[config.mk]
export PLATFORM = asap7
export DESIGN_NAME = univ_reg_pr_flat
export DESIGN_NICKNAME = d
export VERILOG_FILES = /design/src/rtl/univ_reg_pkg.sv /design/src/rtl/univ_reg_pr_if.sv /design/src/rtl/dff_sync_pr.sv /design/src/rtl/univ_reg_pr.sv /design/src/flat_wrapper.sv
export SDC_FILE = /design/constraint.sdc
export NUM_CORES = 1
export LEC_CHECK = 0
export BUFFER_PORTS_ARGS = -buffer_cell BUFx2_ASAP7_75t_R
export CAP_MARGIN = 20
export CORE_ASPECT_RATIO = 1.2
export CORE_MARGIN = 1.5
export CORE_UTILIZATION = 54
export CORNER = TC
export CTS_BUF_LIST = BUFx4_ASAP7_75t_R BUFx8_ASAP7_75t_R BUFx16f_ASAP7_75t_R
export DETAILED_ROUTE_END_ITERATION = 8
export MAX_ROUTING_LAYER = M5
export PLACE_DENSITY = 0.9
export SLEW_MARGIN = 40
export SYNTH_ARGS = -nofsm -noshare
export SYNTH_HDL_FRONTEND = slang
export SYNTH_SLANG_ARGS = --single-unit
[constraint.sdc]
# times in ps, capacitances in fF
create_clock -name clk -period 408 [get_ports clk]
set_input_delay 20.4 -clock clk [delete_from_list [all_inputs] [get_ports clk]]
set_output_delay 20.4 -clock clk [all_outputs]
set_load 2 [all_outputs]
[src/rtl/univ_reg_pkg.sv]
// rtl/univ_reg_pkg.sv - shared mode encoding for the universal preset/clear register
package univ_reg_pkg;

  typedef enum logic [2:0] {
    MODE_HOLD = 3'b000,
    MODE_LOAD = 3'b001,
    MODE_SHL  = 3'b010,
    MODE_SHR  = 3'b011,
    MODE_UP   = 3'b100,
    MODE_DOWN = 3'b101,
    MODE_ROL  = 3'b110,
    MODE_ROR  = 3'b111
  } mode_t;

endpackage

[src/rtl/univ_reg_pr_if.sv]
// rtl/univ_reg_pr_if.sv - control, data and status bundle of univ_reg_pr
import univ_reg_pkg::*;

interface univ_reg_pr_if #(
  parameter int WIDTH = 8
);
  logic             PRE;
  logic             en;
  mode_t            mode;
  logic [WIDTH-1:0] D;
  logic             SI_L;
  logic             SI_R;
  logic [WIDTH-1:0] Q;
  logic [WIDTH-1:0] QB;
  logic             CO;

  modport master (
    output PRE, en, mode, D, SI_L, SI_R,
    input  Q, QB, CO
  );

  modport slave (
    input  PRE, en, mode, D, SI_L, SI_R,
    output Q, QB, CO
  );
endinterface

[src/rtl/dff_sync_pr.sv]
// rtl/dff_sync_pr.sv - one-bit D flip-flop with synchronous clear/preset, clear wins
module dff_sync_pr (
  input  logic clk,
  input  logic CLR,
  input  logic PRE,
  input  logic D,
  output logic Q,
  output logic QB
);

  always_ff @(posedge clk) begin
    if (CLR)
      Q <= 1'b0;
    else if (PRE)
      Q <= 1'b1;
    else
      Q <= D;
  end

  assign QB = ~Q;

endmodule

[src/rtl/univ_reg_pr.sv]
// rtl/univ_reg_pr.sv - WIDTH-bit hold/load/shift/count/rotate register built from dff_sync_pr
import univ_reg_pkg::*;

module univ_reg_pr #(
  parameter int               WIDTH      = 8,
  parameter logic [WIDTH-1:0] PRESET_VAL = {WIDTH{1'b1}}
) (
  input logic           clk,
  input logic           CLR,
  univ_reg_pr_if.slave  bus
);

  logic [WIDTH-1:0] q;
  logic [WIDTH-1:0] qb;
  logic [WIDTH-1:0] q_nxt;
  logic             co_nxt;
  logic             co_q;

  always_comb begin
    q_nxt  = q;
    co_nxt = 1'b0;
    if (bus.en) begin
      case (bus.mode)
        MODE_HOLD: q_nxt = q;
        MODE_LOAD: q_nxt = bus.D;
        MODE_SHL: begin
          q_nxt  = {q[WIDTH-2:0], bus.SI_L};
          co_nxt = q[WIDTH-1];
        end
        MODE_SHR: begin
          q_nxt  = {bus.SI_R, q[WIDTH-1:1]};
          co_nxt = q[0];
        end
        MODE_UP: begin
          q_nxt  = q + 1'b1;
          co_nxt = &q;
        end
        MODE_DOWN: begin
          q_nxt  = q - 1'b1;
          co_nxt = ~|q;
        end
        MODE_ROL: begin
          q_nxt  = {q[WIDTH-2:0], q[WIDTH-1]};
          co_nxt = q[WIDTH-1];
        end
        MODE_ROR: begin
          q_nxt  = {q[0], q[WIDTH-1:1]};
          co_nxt = q[0];
        end
        default: q_nxt = q;
      endcase
    end
  end

  // A preset of a bit whose PRESET_VAL is 0 is realised as a clear of that bit.
  for (genvar i = 0; i < WIDTH; i++) begin : g_bit
    logic bit_clr;
    logic bit_pre;
    assign bit_clr = CLR | (bus.PRE & ~PRESET_VAL[i]);
    assign bit_pre = bus.PRE & PRESET_VAL[i];

    dff_sync_pr u_dff (
      .clk (clk),
      .CLR (bit_clr),
      .PRE (bit_pre),
      .D   (q_nxt[i]),
      .Q   (q[i]),
      .QB  (qb[i])
    );
  end

  // Carry flag is also forced low on preset, so it shares the clear path.
  dff_sync_pr u_co (
    .clk (clk),
    .CLR (CLR | bus.PRE),
    .PRE (1'b0),
    .D   (co_nxt),
    .Q   (co_q),
    .QB  ()
  );

  assign bus.Q  = q;
  assign bus.QB = qb;
  assign bus.CO = co_q;

endmodule

[src/flat_wrapper.sv]
// flat-port wrapper written by rule: the top's interface ports become plain ports
module univ_reg_pr_flat 
#(
  parameter int               WIDTH      = 8,
  parameter logic [WIDTH-1:0] PRESET_VAL = {WIDTH{1'b1}}
)
  (clk, CLR, bus_PRE, bus_en, bus_mode, bus_D, bus_SI_L, bus_SI_R, bus_Q, bus_QB, bus_CO);
  univ_reg_pr_if #(.WIDTH(WIDTH)) bus_i ();
  input logic clk;
  input logic CLR;
  input wire logic [$bits(bus_i.PRE)-1:0] bus_PRE;
  input wire logic [$bits(bus_i.en)-1:0] bus_en;
  input wire logic [$bits(bus_i.mode)-1:0] bus_mode;
  input wire logic [$bits(bus_i.D)-1:0] bus_D;
  input wire logic [$bits(bus_i.SI_L)-1:0] bus_SI_L;
  input wire logic [$bits(bus_i.SI_R)-1:0] bus_SI_R;
  output wire logic [$bits(bus_i.Q)-1:0] bus_Q;
  output wire logic [$bits(bus_i.QB)-1:0] bus_QB;
  output wire logic [$bits(bus_i.CO)-1:0] bus_CO;
  assign bus_i.PRE = bus_PRE;
  assign bus_i.en = bus_en;
  assign bus_i.mode = bus_mode;
  assign bus_i.D = bus_D;
  assign bus_i.SI_L = bus_SI_L;
  assign bus_i.SI_R = bus_SI_R;
  assign bus_Q = bus_i.Q;
  assign bus_QB = bus_i.QB;
  assign bus_CO = bus_i.CO;
  univ_reg_pr #(.WIDTH(WIDTH), .PRESET_VAL(PRESET_VAL)) u_core (.clk(clk), .CLR(CLR), .bus(bus_i));
endmodule
# --- Word level (Yosys, flattened, before mapping) ---
# Cells that the tools add are included.
# Widths: inputs -> output; s select.
totals:
  output_inout_bits: 17
  word_cells: 49
  register_bits: 9
op_classes:
  n_mux: 11
  n_bitwise: 10
  add_sub_neg: 2
  n_reduce_logical: 9
  eq_ne: 8
ops:
  columns: ["cell", "count"]
  rows:
  - ["$pmux 8 s7", 1]
  - ["$eq 3x3->1 const B", 4]
  - ["$not 1->1", 9]
  - ["$add 8x1->8 const B", 1]
  - ["$mux 1", 8]
  - ["$mux 8", 1]
  - ["$reduce_and 8->1", 1]
  - ["$reduce_or 8->1", 1]
  - ["$sub 8x1->8 const B", 1]
  - ["$eq 3x2->1 const B", 2]
  - ["$reduce_or 2->1", 3]
  - ["$pmux 1 s4", 1]
  - ["$eq 3x1->1 const B", 1]
  - ["$logic_not 3->1", 1]
  - ["$ne 2x2->1 const B", 1]
  - ["$reduce_and 2->1", 1]
  - ["$reduce_bool 2->1", 1]
  - ["$logic_not 1->1", 1]
  - ["$or 1x1->1", 1]

# --- Logic depth before layout (Yosys ltp) ---
# Gate-level depths: netlist of the first run.
depth:
  word_depth: 4
  mapped_depth: 11
  ltp_nobuf: 10

# --- Modules after synthesis ---
# Synthesis of the first run repeated with hierarchy kept, for this count alone.
unflattened:
  hier_cells: 154
  hier_area_um2: 16.184
by_module_without_submodules:
  columns: ["module", "n_inst", "area_each_um2", "cells_per_inst"]
  rows:
  - ["univ_reg_pr", 1, 11.722, 118]
  - ["dff_sync_pr", 9, 0.496, 4]

# --- Least setup slack after synthesis of the first run ---
# Ideal clock, no wire load.
synth_timing:
  path_type: "in2reg"
  from: "input port bus_mode[1]"
  to: "register u_core.g_bit[6].u_dff.Q"
  stages: 11
  arrival_time_ps: 290.8
  required_time_ps: 386.9
  setup_slack_ps: 96.1
  path_buffers: 2
  cell_sequence: "BUFx6f OR3x1 BUFx6f INVx2 FAx1 INVx1 AO33x2 AO32x1 XNOR2x2 OA211x2 AOI211x1"
synth_between:
  elab_chain_len: 4
  elab_cells_between_ends: 13
  cone_classes: "eq/ne (8); mux (3); reduce/logical (2)"
synth_lines:
  columns: ["element", "line", "text"]
  rows:
  - ["from (decl)", "flat_wrapper.sv:13", "input wire logic [$bits(bus_i.mode)-1:0] bus_mode;"]
  - ["$eq 3x1->1, or another cell as far along", "univ_reg_pr.sv:23", "case (bus.mode)"]
  - ["$pmux 8 s7", "univ_reg_pr.sv:23", null]
  - ["$mux 8", "univ_reg_pr.sv:22", "if (bus.en) begin"]
  - ["$mux 1", "dff_sync_pr.sv:14", "else if (PRE)"]
  - ["to (signal assigned)", "dff_sync_pr.sv:13", "Q <= 1'b0;"]
  - ["to (signal assigned)", "dff_sync_pr.sv:15", "Q <= 1'b1;"]
  - ["to (signal assigned)", "dff_sync_pr.sv:17", "Q <= D;"]
  - ["to (decl)", "dff_sync_pr.sv:7", "output logic Q,"]
# Several ways; a longest one is shown, not always the timed one. The select of a mux whose other input is x is not followed.
# A chain may end at the register's enable or synchronous reset.

# --- Worst setup path after layout of the first run ---
layout_timing:
  from: "register u_core.g_bit[0].u_dff.Q"
  to: "register u_core.g_bit[6].u_dff.Q"
layout_between:
  elab_chain_len: 4
  elab_cells_between_ends: 5
  cone_classes: "add/sub (2); mux (3)"
layout_lines:
  columns: ["element", "line"]
  rows:
  - ["from (decl)", "dff_sync_pr.sv:7"]
  - ["from (signal assigned)", "dff_sync_pr.sv:13"]
  - ["from (signal assigned)", "dff_sync_pr.sv:15"]
  - ["from (signal assigned)", "dff_sync_pr.sv:17"]
  - ["$add 8x1->8 or $sub 8x1->8 (tied branches)", "univ_reg_pr.sv:35, univ_reg_pr.sv:39"]
  - ["$pmux 8 s7 (*)", "univ_reg_pr.sv:23"]
  - ["$mux 8 (*)", "univ_reg_pr.sv:22"]
  - ["$mux 1 (*)", "dff_sync_pr.sv:14"]
# Mark *: on every way between the ends. The rest lies on a longest branch, timed or not. The select of a mux whose other input is x is not followed.

==> results.toml, run 1 <==
[floorplanning]
dieArea_um2 = 74.7
rows = 22
die_h_um = 9.17
die_width_um = 8.14
core_um2 = 30.5
start_util = 0.563
io_pins = 34

[logic_synthesis]
ys_seq_area_frac = 0.153
synthArstFlopShare = 0
synthTopCellsByArea = "DFFHQNx1 15%, BUFx2 11%, OA211x2 8.8%"
synth_ff_type = "DFFHQNx1"
syn_area_per_cell_um2 = 0.109
synth_nets = 176
synth_area_leader_cell = "DFFHQNx1"
yosys_warnings = 1
ys_types = 31
postSynthCellCount = 158
syn_area_um2 = 17.1
ys_ff_latch = 9
yosysTopAreaCellShare = 0.153

[placed_design]
place_congestion = 0.564
detailed_place_hpwl_um = 327
dpl_cell_area_um2 = 18.8
place.port_buffers = 33

[finish]
drive_gt1_frac = 0.441
ff_latch_area_um2 = 2.62
fin_area_um2 = 19.3
areaGrowthSynthToFinish_pct = 12.6
final_cell_mix = "34 x BUFx2, 18 x INVx1, 13 x OA211x2"
final_common_cell = "BUFx2"
nets = 189
multi_input_comb_area_um2 = 11.4
diodes = 0
n_fill_cell = 183

[timing]
relSlewSlack = 0.700
final_max_slew_viol_count = 0
fin_setup_tns_ps = 0
clock.fmax_mhz = 3110
min_period_ps = 322
setup_viol = 0
rsz0062_at_grt = "no"
worst_slew_pin_slew_ps = 96.1
fin_skew_ps = 1.33
final_hold_viol_count = 0
fin_crit_sh = 0.789

[power]
ir_worst_vdd_mv = 3.08
p_leak_uw = 0.0145
powerDensity_nw_per_um2 = 5660

[clock_network]
root_buffer = "BUFx4"
clock_sinks = 9
cts_tree = "done"
path_clk_slew_ps = 14
cts_buffers = 3
ctsLongestPathBuffers = 2
clk_latency_ps = 47
htreeDepth = 1

[drt]
first_pass_iters = 4
drcViolationCount = 0
drt_iter0_drc = 64
wire_per_inst_um = 1.86
viasPerCell = 6.97
totalWireLength_um = 399
drtAntennaViolNets = 0
vias = 1492

[hold_path]
holdCritPathClass = "primary input to flop"

[worst_setup_path]
crit_fanout = 9
arrival_ps = 355
start_kind = "flop"
worst_setup_path_end_kind = "flop"
rrSetupSlack_ps = 86
cp.required_ps = 441
worstSetupPathType = "flop to flop"

[global_routing]
track_usage = 0.0836
grt_pass1_vias = 1359
grt_pass1_wl_um = 630
grt_remaining_overflow = 0
grt_max_degree = 14

[job]
max_cap_viol_count = 0

[status]
status = "complete, no violations"
cell families (layout without fill, tap and decap cells):
family                   count (synthesis)  in the layout  synth area share
buffers and inverters                   48             60             0.180
XOR/XNOR                                 8              8            0.0748
AND/OR/NAND/NOR                         44             44             0.236
flip-flops                               9              9             0.153
AO/OA/AOI/OAI                           48             48             0.344
adder cells (fa/ha/maj)                  1              1            0.0119
repair_timing:
action	in CTS	in global routing
hold endpoints to repair	4	0
hold buffers	1	0
setup buffers	0	0
resized for setup	0	0
layout make-up:
| cell class | instances | share of cell area |
|---|---|---|
| multi-input cells | 101 | 0.592 |
| repair buffers | 36 | 0.137 |
| flip-flops and latches | 9 | 0.136 |
| well taps | 44 | 0.0665 |
| inverters | 20 | 0.0468 |
| clock buffers | 4 | 0.0211 |
worst max-delay path, stage by stage (launching register included):
cell and delay, ps:
DFFHQNx1 80, FAx1 52, INVx1 25, AO33x2 43, AO32x1 32, XNOR2x2 28
OA211x2 32, AOI211x1 15
stage by stage:
step	hold WS [ps]	worst slack [ps]	cells	util	power [uW]
4_1_cts	13.6	88.5	214	0.633	109
6_report	13.9	86.2	214	0.633	109
3_3_place_gp	48.9	42.7	209	0.618	82.4
2_1_floorplan	44.0	96.1	158	-	76.9
3_5_place_dp	49.1	38.3	209	0.618	83.1
5_1_grt	14.4	77.0	214	0.633	113
synthesized netlist by cell type, types with 2 or more instances:
cell and count:
AO221x1 5, AO32x1 2, OR4x1 2, INVx1 18
AND4x1 4, AOI211x1 4, OR2x2 2, BUFx2 26
AOI21x1 5, AND2x2 5, NOR2x1 3, OR3x1 2
AND3x1 10, OA22x2 2, OA21x2 2, OA211x2 13
XNOR2x2 7, NAND2x1 12, INVx2 2, BUFx6f 2
OR5x1 3, AO21x1 10, DFFHQNx1 9
flip-flops by register name, summed over array words and instances, names as in the netlist:
register	flops
u_core.u_co.Q	1
u_core.g_bit.u_dff.Q	8
path summary, 6_finish.rpt:
kind,start,endpoint,depth (start not counted)
max,u_core.g_bit[0].u_dff.Q,u_core.g_bit[6].u_dff.Q,7
min,CLR,u_core.g_bit[3].u_dff.Q,3
max reg2reg,u_core.g_bit[0].u_dff.Q,u_core.g_bit[6].u_dff.Q,7
min reg2reg,u_core.g_bit[6].u_dff.Q,u_core.g_bit[6].u_dff.Q,1
where the power goes:
part / switching, uW / internal, uW
clock network: 9.15 / 17.4
registers: 6.23 / 28.7
logic: 23.5 / 24.3
total: 38.9 / 70.4
routing by layer:
metal	GRT usage	vias to the layer above	routed length, um
M7	-	-	0
M6	-	0	0
M5	0.0334	0	23
M4	0.0131	25	48
M3	0.135	128	207
M2	0.128	768	120
M1	-	571	-
No activity file was read; power rests on OpenSTA's default activity.
==> inputs of run 2 (changes only) <==
clock period = 330 ps   (was 408 ps; I/O delays follow)
==> results.toml, run 2 (synthesis results as in run 1) <==
[finish]
n_fill_cell = 175
multi_input_comb_area_um2 = 11.4
diodes = 0
final_common_cell = "BUFx2"
areaGrowthSynthToFinish_pct = 16.2
final_util = 0.654
final_cell_mix = "34 x BUFx2, 18 x INVx1, 13 x OA211x2"
nets = 196
ff_latch_area_um2 = 2.62
drive_gt1_frac = 0.463
largest_reg_flops = 8
regMostFlops = "u_core.g_bit.u_dff.Q"
largestRegisters = "u_core.g_bit.u_dff.Q: 8 flops, u_core.u_co.Q: 1 flops"

[floorplanning]
core_um2 = 30.5
io_pins = 34
start_util = 0.563
die_h_um = 9.17
dieArea_um2 = 74.7
die_width_um = 8.14
rows = 22

[drt]
totalWireLength_um = 461
drtAntennaViolNets = 0
viasPerCell = 7.36
wire_per_inst_um = 2.09
drcViolationCount = 0
vias = 1627
first_pass_iters = 2
drt_iter0_drc = 55

[worst_setup_path]
worst_setup_path_end_kind = "flop"
arrival_ps = 337
worstRegToRegCells = 7
path_delay_family = "compound AO/OA/AOI/OAI gates"
worst_r2r_endpoint = "u_core.g_bit[6].u_dff.Q"
crit_fanout = 3
crit_chain = "FAx1 > INVx1 > AO33x2 > AO32x1 > XNOR2x2 > OA211x2 > AOI211x1"
cp.buffers_inverters = 1
worstSetupPathType = "flop to flop"
slowest_delay_ps = 63
r2r_start = "u_core.g_bit[1].u_dff.Q"
cp.required_ps = 366
cpMaxStageDelayCell = "DFFHQNx1"
start_kind = "flop"
rrSetupSlack_ps = 29

[hold_path]
min_path_cells = 3
holdCritPathClass = "primary input to flop"
worstHoldEndpoint = "u_core.g_bit[1].u_dff.Q"
hp-start = "CLR"

[timing]
final_hold_viol_count = 0
worst_slack_ps = 28.6
holdWs_ps = 9.31
final_max_slew_viol_count = 0
fin_setup_tns_ps = 0
fin_skew_ps = 1.31
relSlewSlack = 0.702
setup_viol = 0
min_period_ps = 301
worst_slew_pin_slew_ps = 95.5
clock.fmax_mhz = 3320
fin_crit_sh = 0.913
rsz0062_at_grt = "no"

[global_routing]
grt_pass1_vias = 1528
track_usage = 0.0978
grt_max_degree = 14
grt_pass1_wl_um = 739
grt_remaining_overflow = 0

[clock_network]
clk_latency_ps = 49
cts_setup_buffers = 0
cts_buffers = 3
cts_tree = "done"
path_clk_slew_ps = 15
postCtsHoldBufs = 1
ctsLongestPathBuffers = 2
clock_sinks = 9
htreeDepth = 1
root_buffer = "BUFx4"
cts_resized = 0

[power]
ir_worst_vdd_mv = 4.16
power_uw = 141
p_leak_uw = 0.0153
powerDensity_nw_per_um2 = 7100

[placed_design]
place_congestion = 0.565
dp_slack_ps = 8.98
detailed_place_hpwl_um = 359
place.port_buffers = 33

[job]
max_cap_viol_count = 0

[status]
status = "complete, no violations"
run 2: stage by stage:
stage          cells  instance area, um^2
5_1_grt          221                 19.9
4_1_cts          221                 19.9
2_1_floorplan    158                 17.1
6_report         221                 19.9
3_5_place_dp     216                 19.4
3_3_place_gp     216                 19.4
run 2: worst reg2reg max path, stage by stage, from the launching register on:
cell,delay (ps)
DFFHQNx1,63
FAx1,48
INVx1,27
AO33x2,44
AO32x1,32
XNOR2x2,28
OA211x2,32
AOI211x1,15
run 2: worst max path at each step:
stage | startpoint | endpoint | slack (ps) | cells after the start
final | u_core.g_bit[1].u_dff.Q | u_core.g_bit[6].u_dff.Q | 29 | 7
after global routing | u_core.g_bit[1].u_dff.Q | u_core.g_bit[6].u_dff.Q | 21 | 7
after CTS | u_core.g_bit[1].u_dff.Q | u_core.g_bit[6].u_dff.Q | 31 | 7
after detailed placement | bus_mode[2] | u_core.g_bit[6].u_dff.Q | 9 | 11
after global placement | bus_mode[2] | u_core.g_bit[6].u_dff.Q | 21 | 11
after floorplan | bus_mode[1] | u_core.g_bit[6].u_dff.Q | 22 | 11
run 2: cell type report:
type / instances / area share
Clock buffer: 4 / 0.0205
Tap cell: 44 / 0.0644
Timing Repair Buffer: 43 / 0.164
Multi-Input combinational cell: 101 / 0.574
Sequential cell: 9 / 0.132
Inverter: 20 / 0.0454
run 2: report_power, final:
group / switching [uW] / internal (uW)
sequential: 5.27 / 35.4
clock: 13.5 / 21.6
combinational: 33.4 / 32.3
total: 52.2 / 89.3
run 2: per-layer routing:
layer,wire [um],up-vias,part of all wire,global-route usage
M7,0,-,0,-
M6,0,0,0,-
M5,28,0,0.061,0.0420
M4,52,26,0.11,0.0126
M3,240,164,0.52,0.158
M2,139,852,0.30,0.150
M1,-,585,-,-
==> inputs of run 3 (changes only) <==
CAP_MARGIN = unset   (was 20)
CORE_MARGIN = unset   (was 1.5)
==> results.toml, run 3 (synthesis results as in run 1) <==
[timing]
worst_slack_ps = 35.6
final_max_slew_viol_count = 0
relSlewSlack = 0.754
final_hold_viol_count = 0
rsz0062_at_grt = "no"
fin_skew_ps = 2.04
fin_crit_sh = 0.892
setup_viol = 0
clock.fmax_mhz = 3400
min_period_ps = 294
worst_slew_pin_slew_ps = 78.7
fin_setup_tns_ps = 0

[worst_setup_path]
cp.buffers_inverters = 1
rrSetupSlack_ps = 36
crit_chain = "FAx1 > INVx1 > AO33x2 > AO32x1 > XNOR2x2 > OA211x2 > AOI211x1"
cp.required_ps = 363
arrival_ps = 327
slowest_delay_ps = 63
worstSetupPathType = "flop to flop"
path_delay_family = "compound AO/OA/AOI/OAI gates"
cpMaxStageDelayCell = "DFFHQNx1"
worst_setup_path_end_kind = "flop"
start_kind = "flop"
crit_fanout = 3

[finish]
final_common_cell = "BUFx2"
largest_reg_flops = 8
areaGrowthSynthToFinish_pct = 17.2
n_fill_cell = 169
fin_cells = 223
fin_area_um2 = 20.1
final_util = 0.666
regMostFlops = "u_core.g_bit.u_dff.Q"
final_cell_mix = "34 x BUFx2, 18 x INVx1, 13 x OA211x2"
drive_gt1_frac = 0.469
nets = 198
largestRegisters = "u_core.g_bit.u_dff.Q: 8 flops, u_core.u_co.Q: 1 flops"
diodes = 0

[drt]
drtAntennaViolNets = 0
wire_per_inst_um = 1.91
totalWireLength_um = 427
m2_length_um = 141
viasPerCell = 7.04
first_pass_iters = 2
drcViolationCount = 0
vias = 1571
route.m4.wl_um = 51
m3WireLength_um = 212
drt_iter0_drc = 64

[clock_network]
ctsLongestPathBuffers = 2
root_buffer = "BUFx4"
cts_buffers = 3
postCtsHoldBufs = 1
path_clk_slew_ps = 15
clk_latency_ps = 48
cts_resized = 0
clock_sinks = 9
cts_tree = "done"
htreeDepth = 1
cts_setup_buffers = 0

[floorplanning]
core_um2 = 30.2
die_width_um = 7.14
die_h_um = 8.17
dieArea_um2 = 58.4
rows = 22
io_pins = 34
start_util = 0.569

[global_routing]
grt_max_degree = 14
grt_pass1_wl_um = 666
track_usage = 0.116
grt_pass1_vias = 1469
grt_remaining_overflow = 0

[placed_design]
place.port_buffers = 33
dp_slack_ps = 15.9
dpl_cell_area_um2 = 19.6
dpl.cell_count = 218
place_congestion = 0.644
detailed_place_hpwl_um = 341

[power]
powerDensity_nw_per_um2 = 6990
ir_worst_vdd_mv = 4.16
p_leak_uw = 0.0155

[job]
max_cap_viol_count = 0

[status]
status = "complete, no violations"

[hold_path]
holdCritPathClass = "primary input to flop"
[run 3: per-layer routing]
metal,share of wire,GRT usage,up-vias
M7,0,-,-
M6,0,-,0
M5,0.049,0.0408,0
M4,0.12,0.0123,21
M3,0.50,0.184,147
M2,0.33,0.196,814
M1,-,-,589
[run 3: where the power goes]
group | switching [uW] | internal, uW
Combinational | 33.8 | 33.0
Sequential | 4.28 | 35.4
Clock | 12.2 | 21.6
Total | 50.3 | 90.1
[run 3: cell type report]
cell class	instances	area, um^2	area share
timing repair buffer	45	3.44	0.171
sequential	9	2.62	0.131
clock buffer	4	0.408	0.0203
multi-input combinational	101	11.4	0.569
inverter	20	0.904	0.0450
tap	44	1.28	0.0639
[run 3: worst paths after layout]
| kind | depth (start not counted) | startpoint | endpoint |
|---|---|---|---|
| worst max-delay path | 7 | u_core.g_bit[0].u_dff.Q | u_core.g_bit[6].u_dff.Q |
| worst min register to register | 2 | u_core.g_bit[6].u_dff.Q | u_core.g_bit[6].u_dff.Q |
| worst min-delay path | 3 | CLR | u_core.g_bit[4].u_dff.Q |
| worst max register to register | 7 | u_core.g_bit[0].u_dff.Q | u_core.g_bit[6].u_dff.Q |
[run 3: metrics by stage]
step,power (uW),hold slack [ps]
after global routing,144,10.8
final,140,10.0
after floorplan,95.1,40.1
after global placement,106,44.6
after detailed placement,106,46.3
after CTS,139,10.2
[run 3: tightest hold or removal path: stages]
cell      delay, ps
BUFx2            13
BUFx2            28
AOI211x1         13
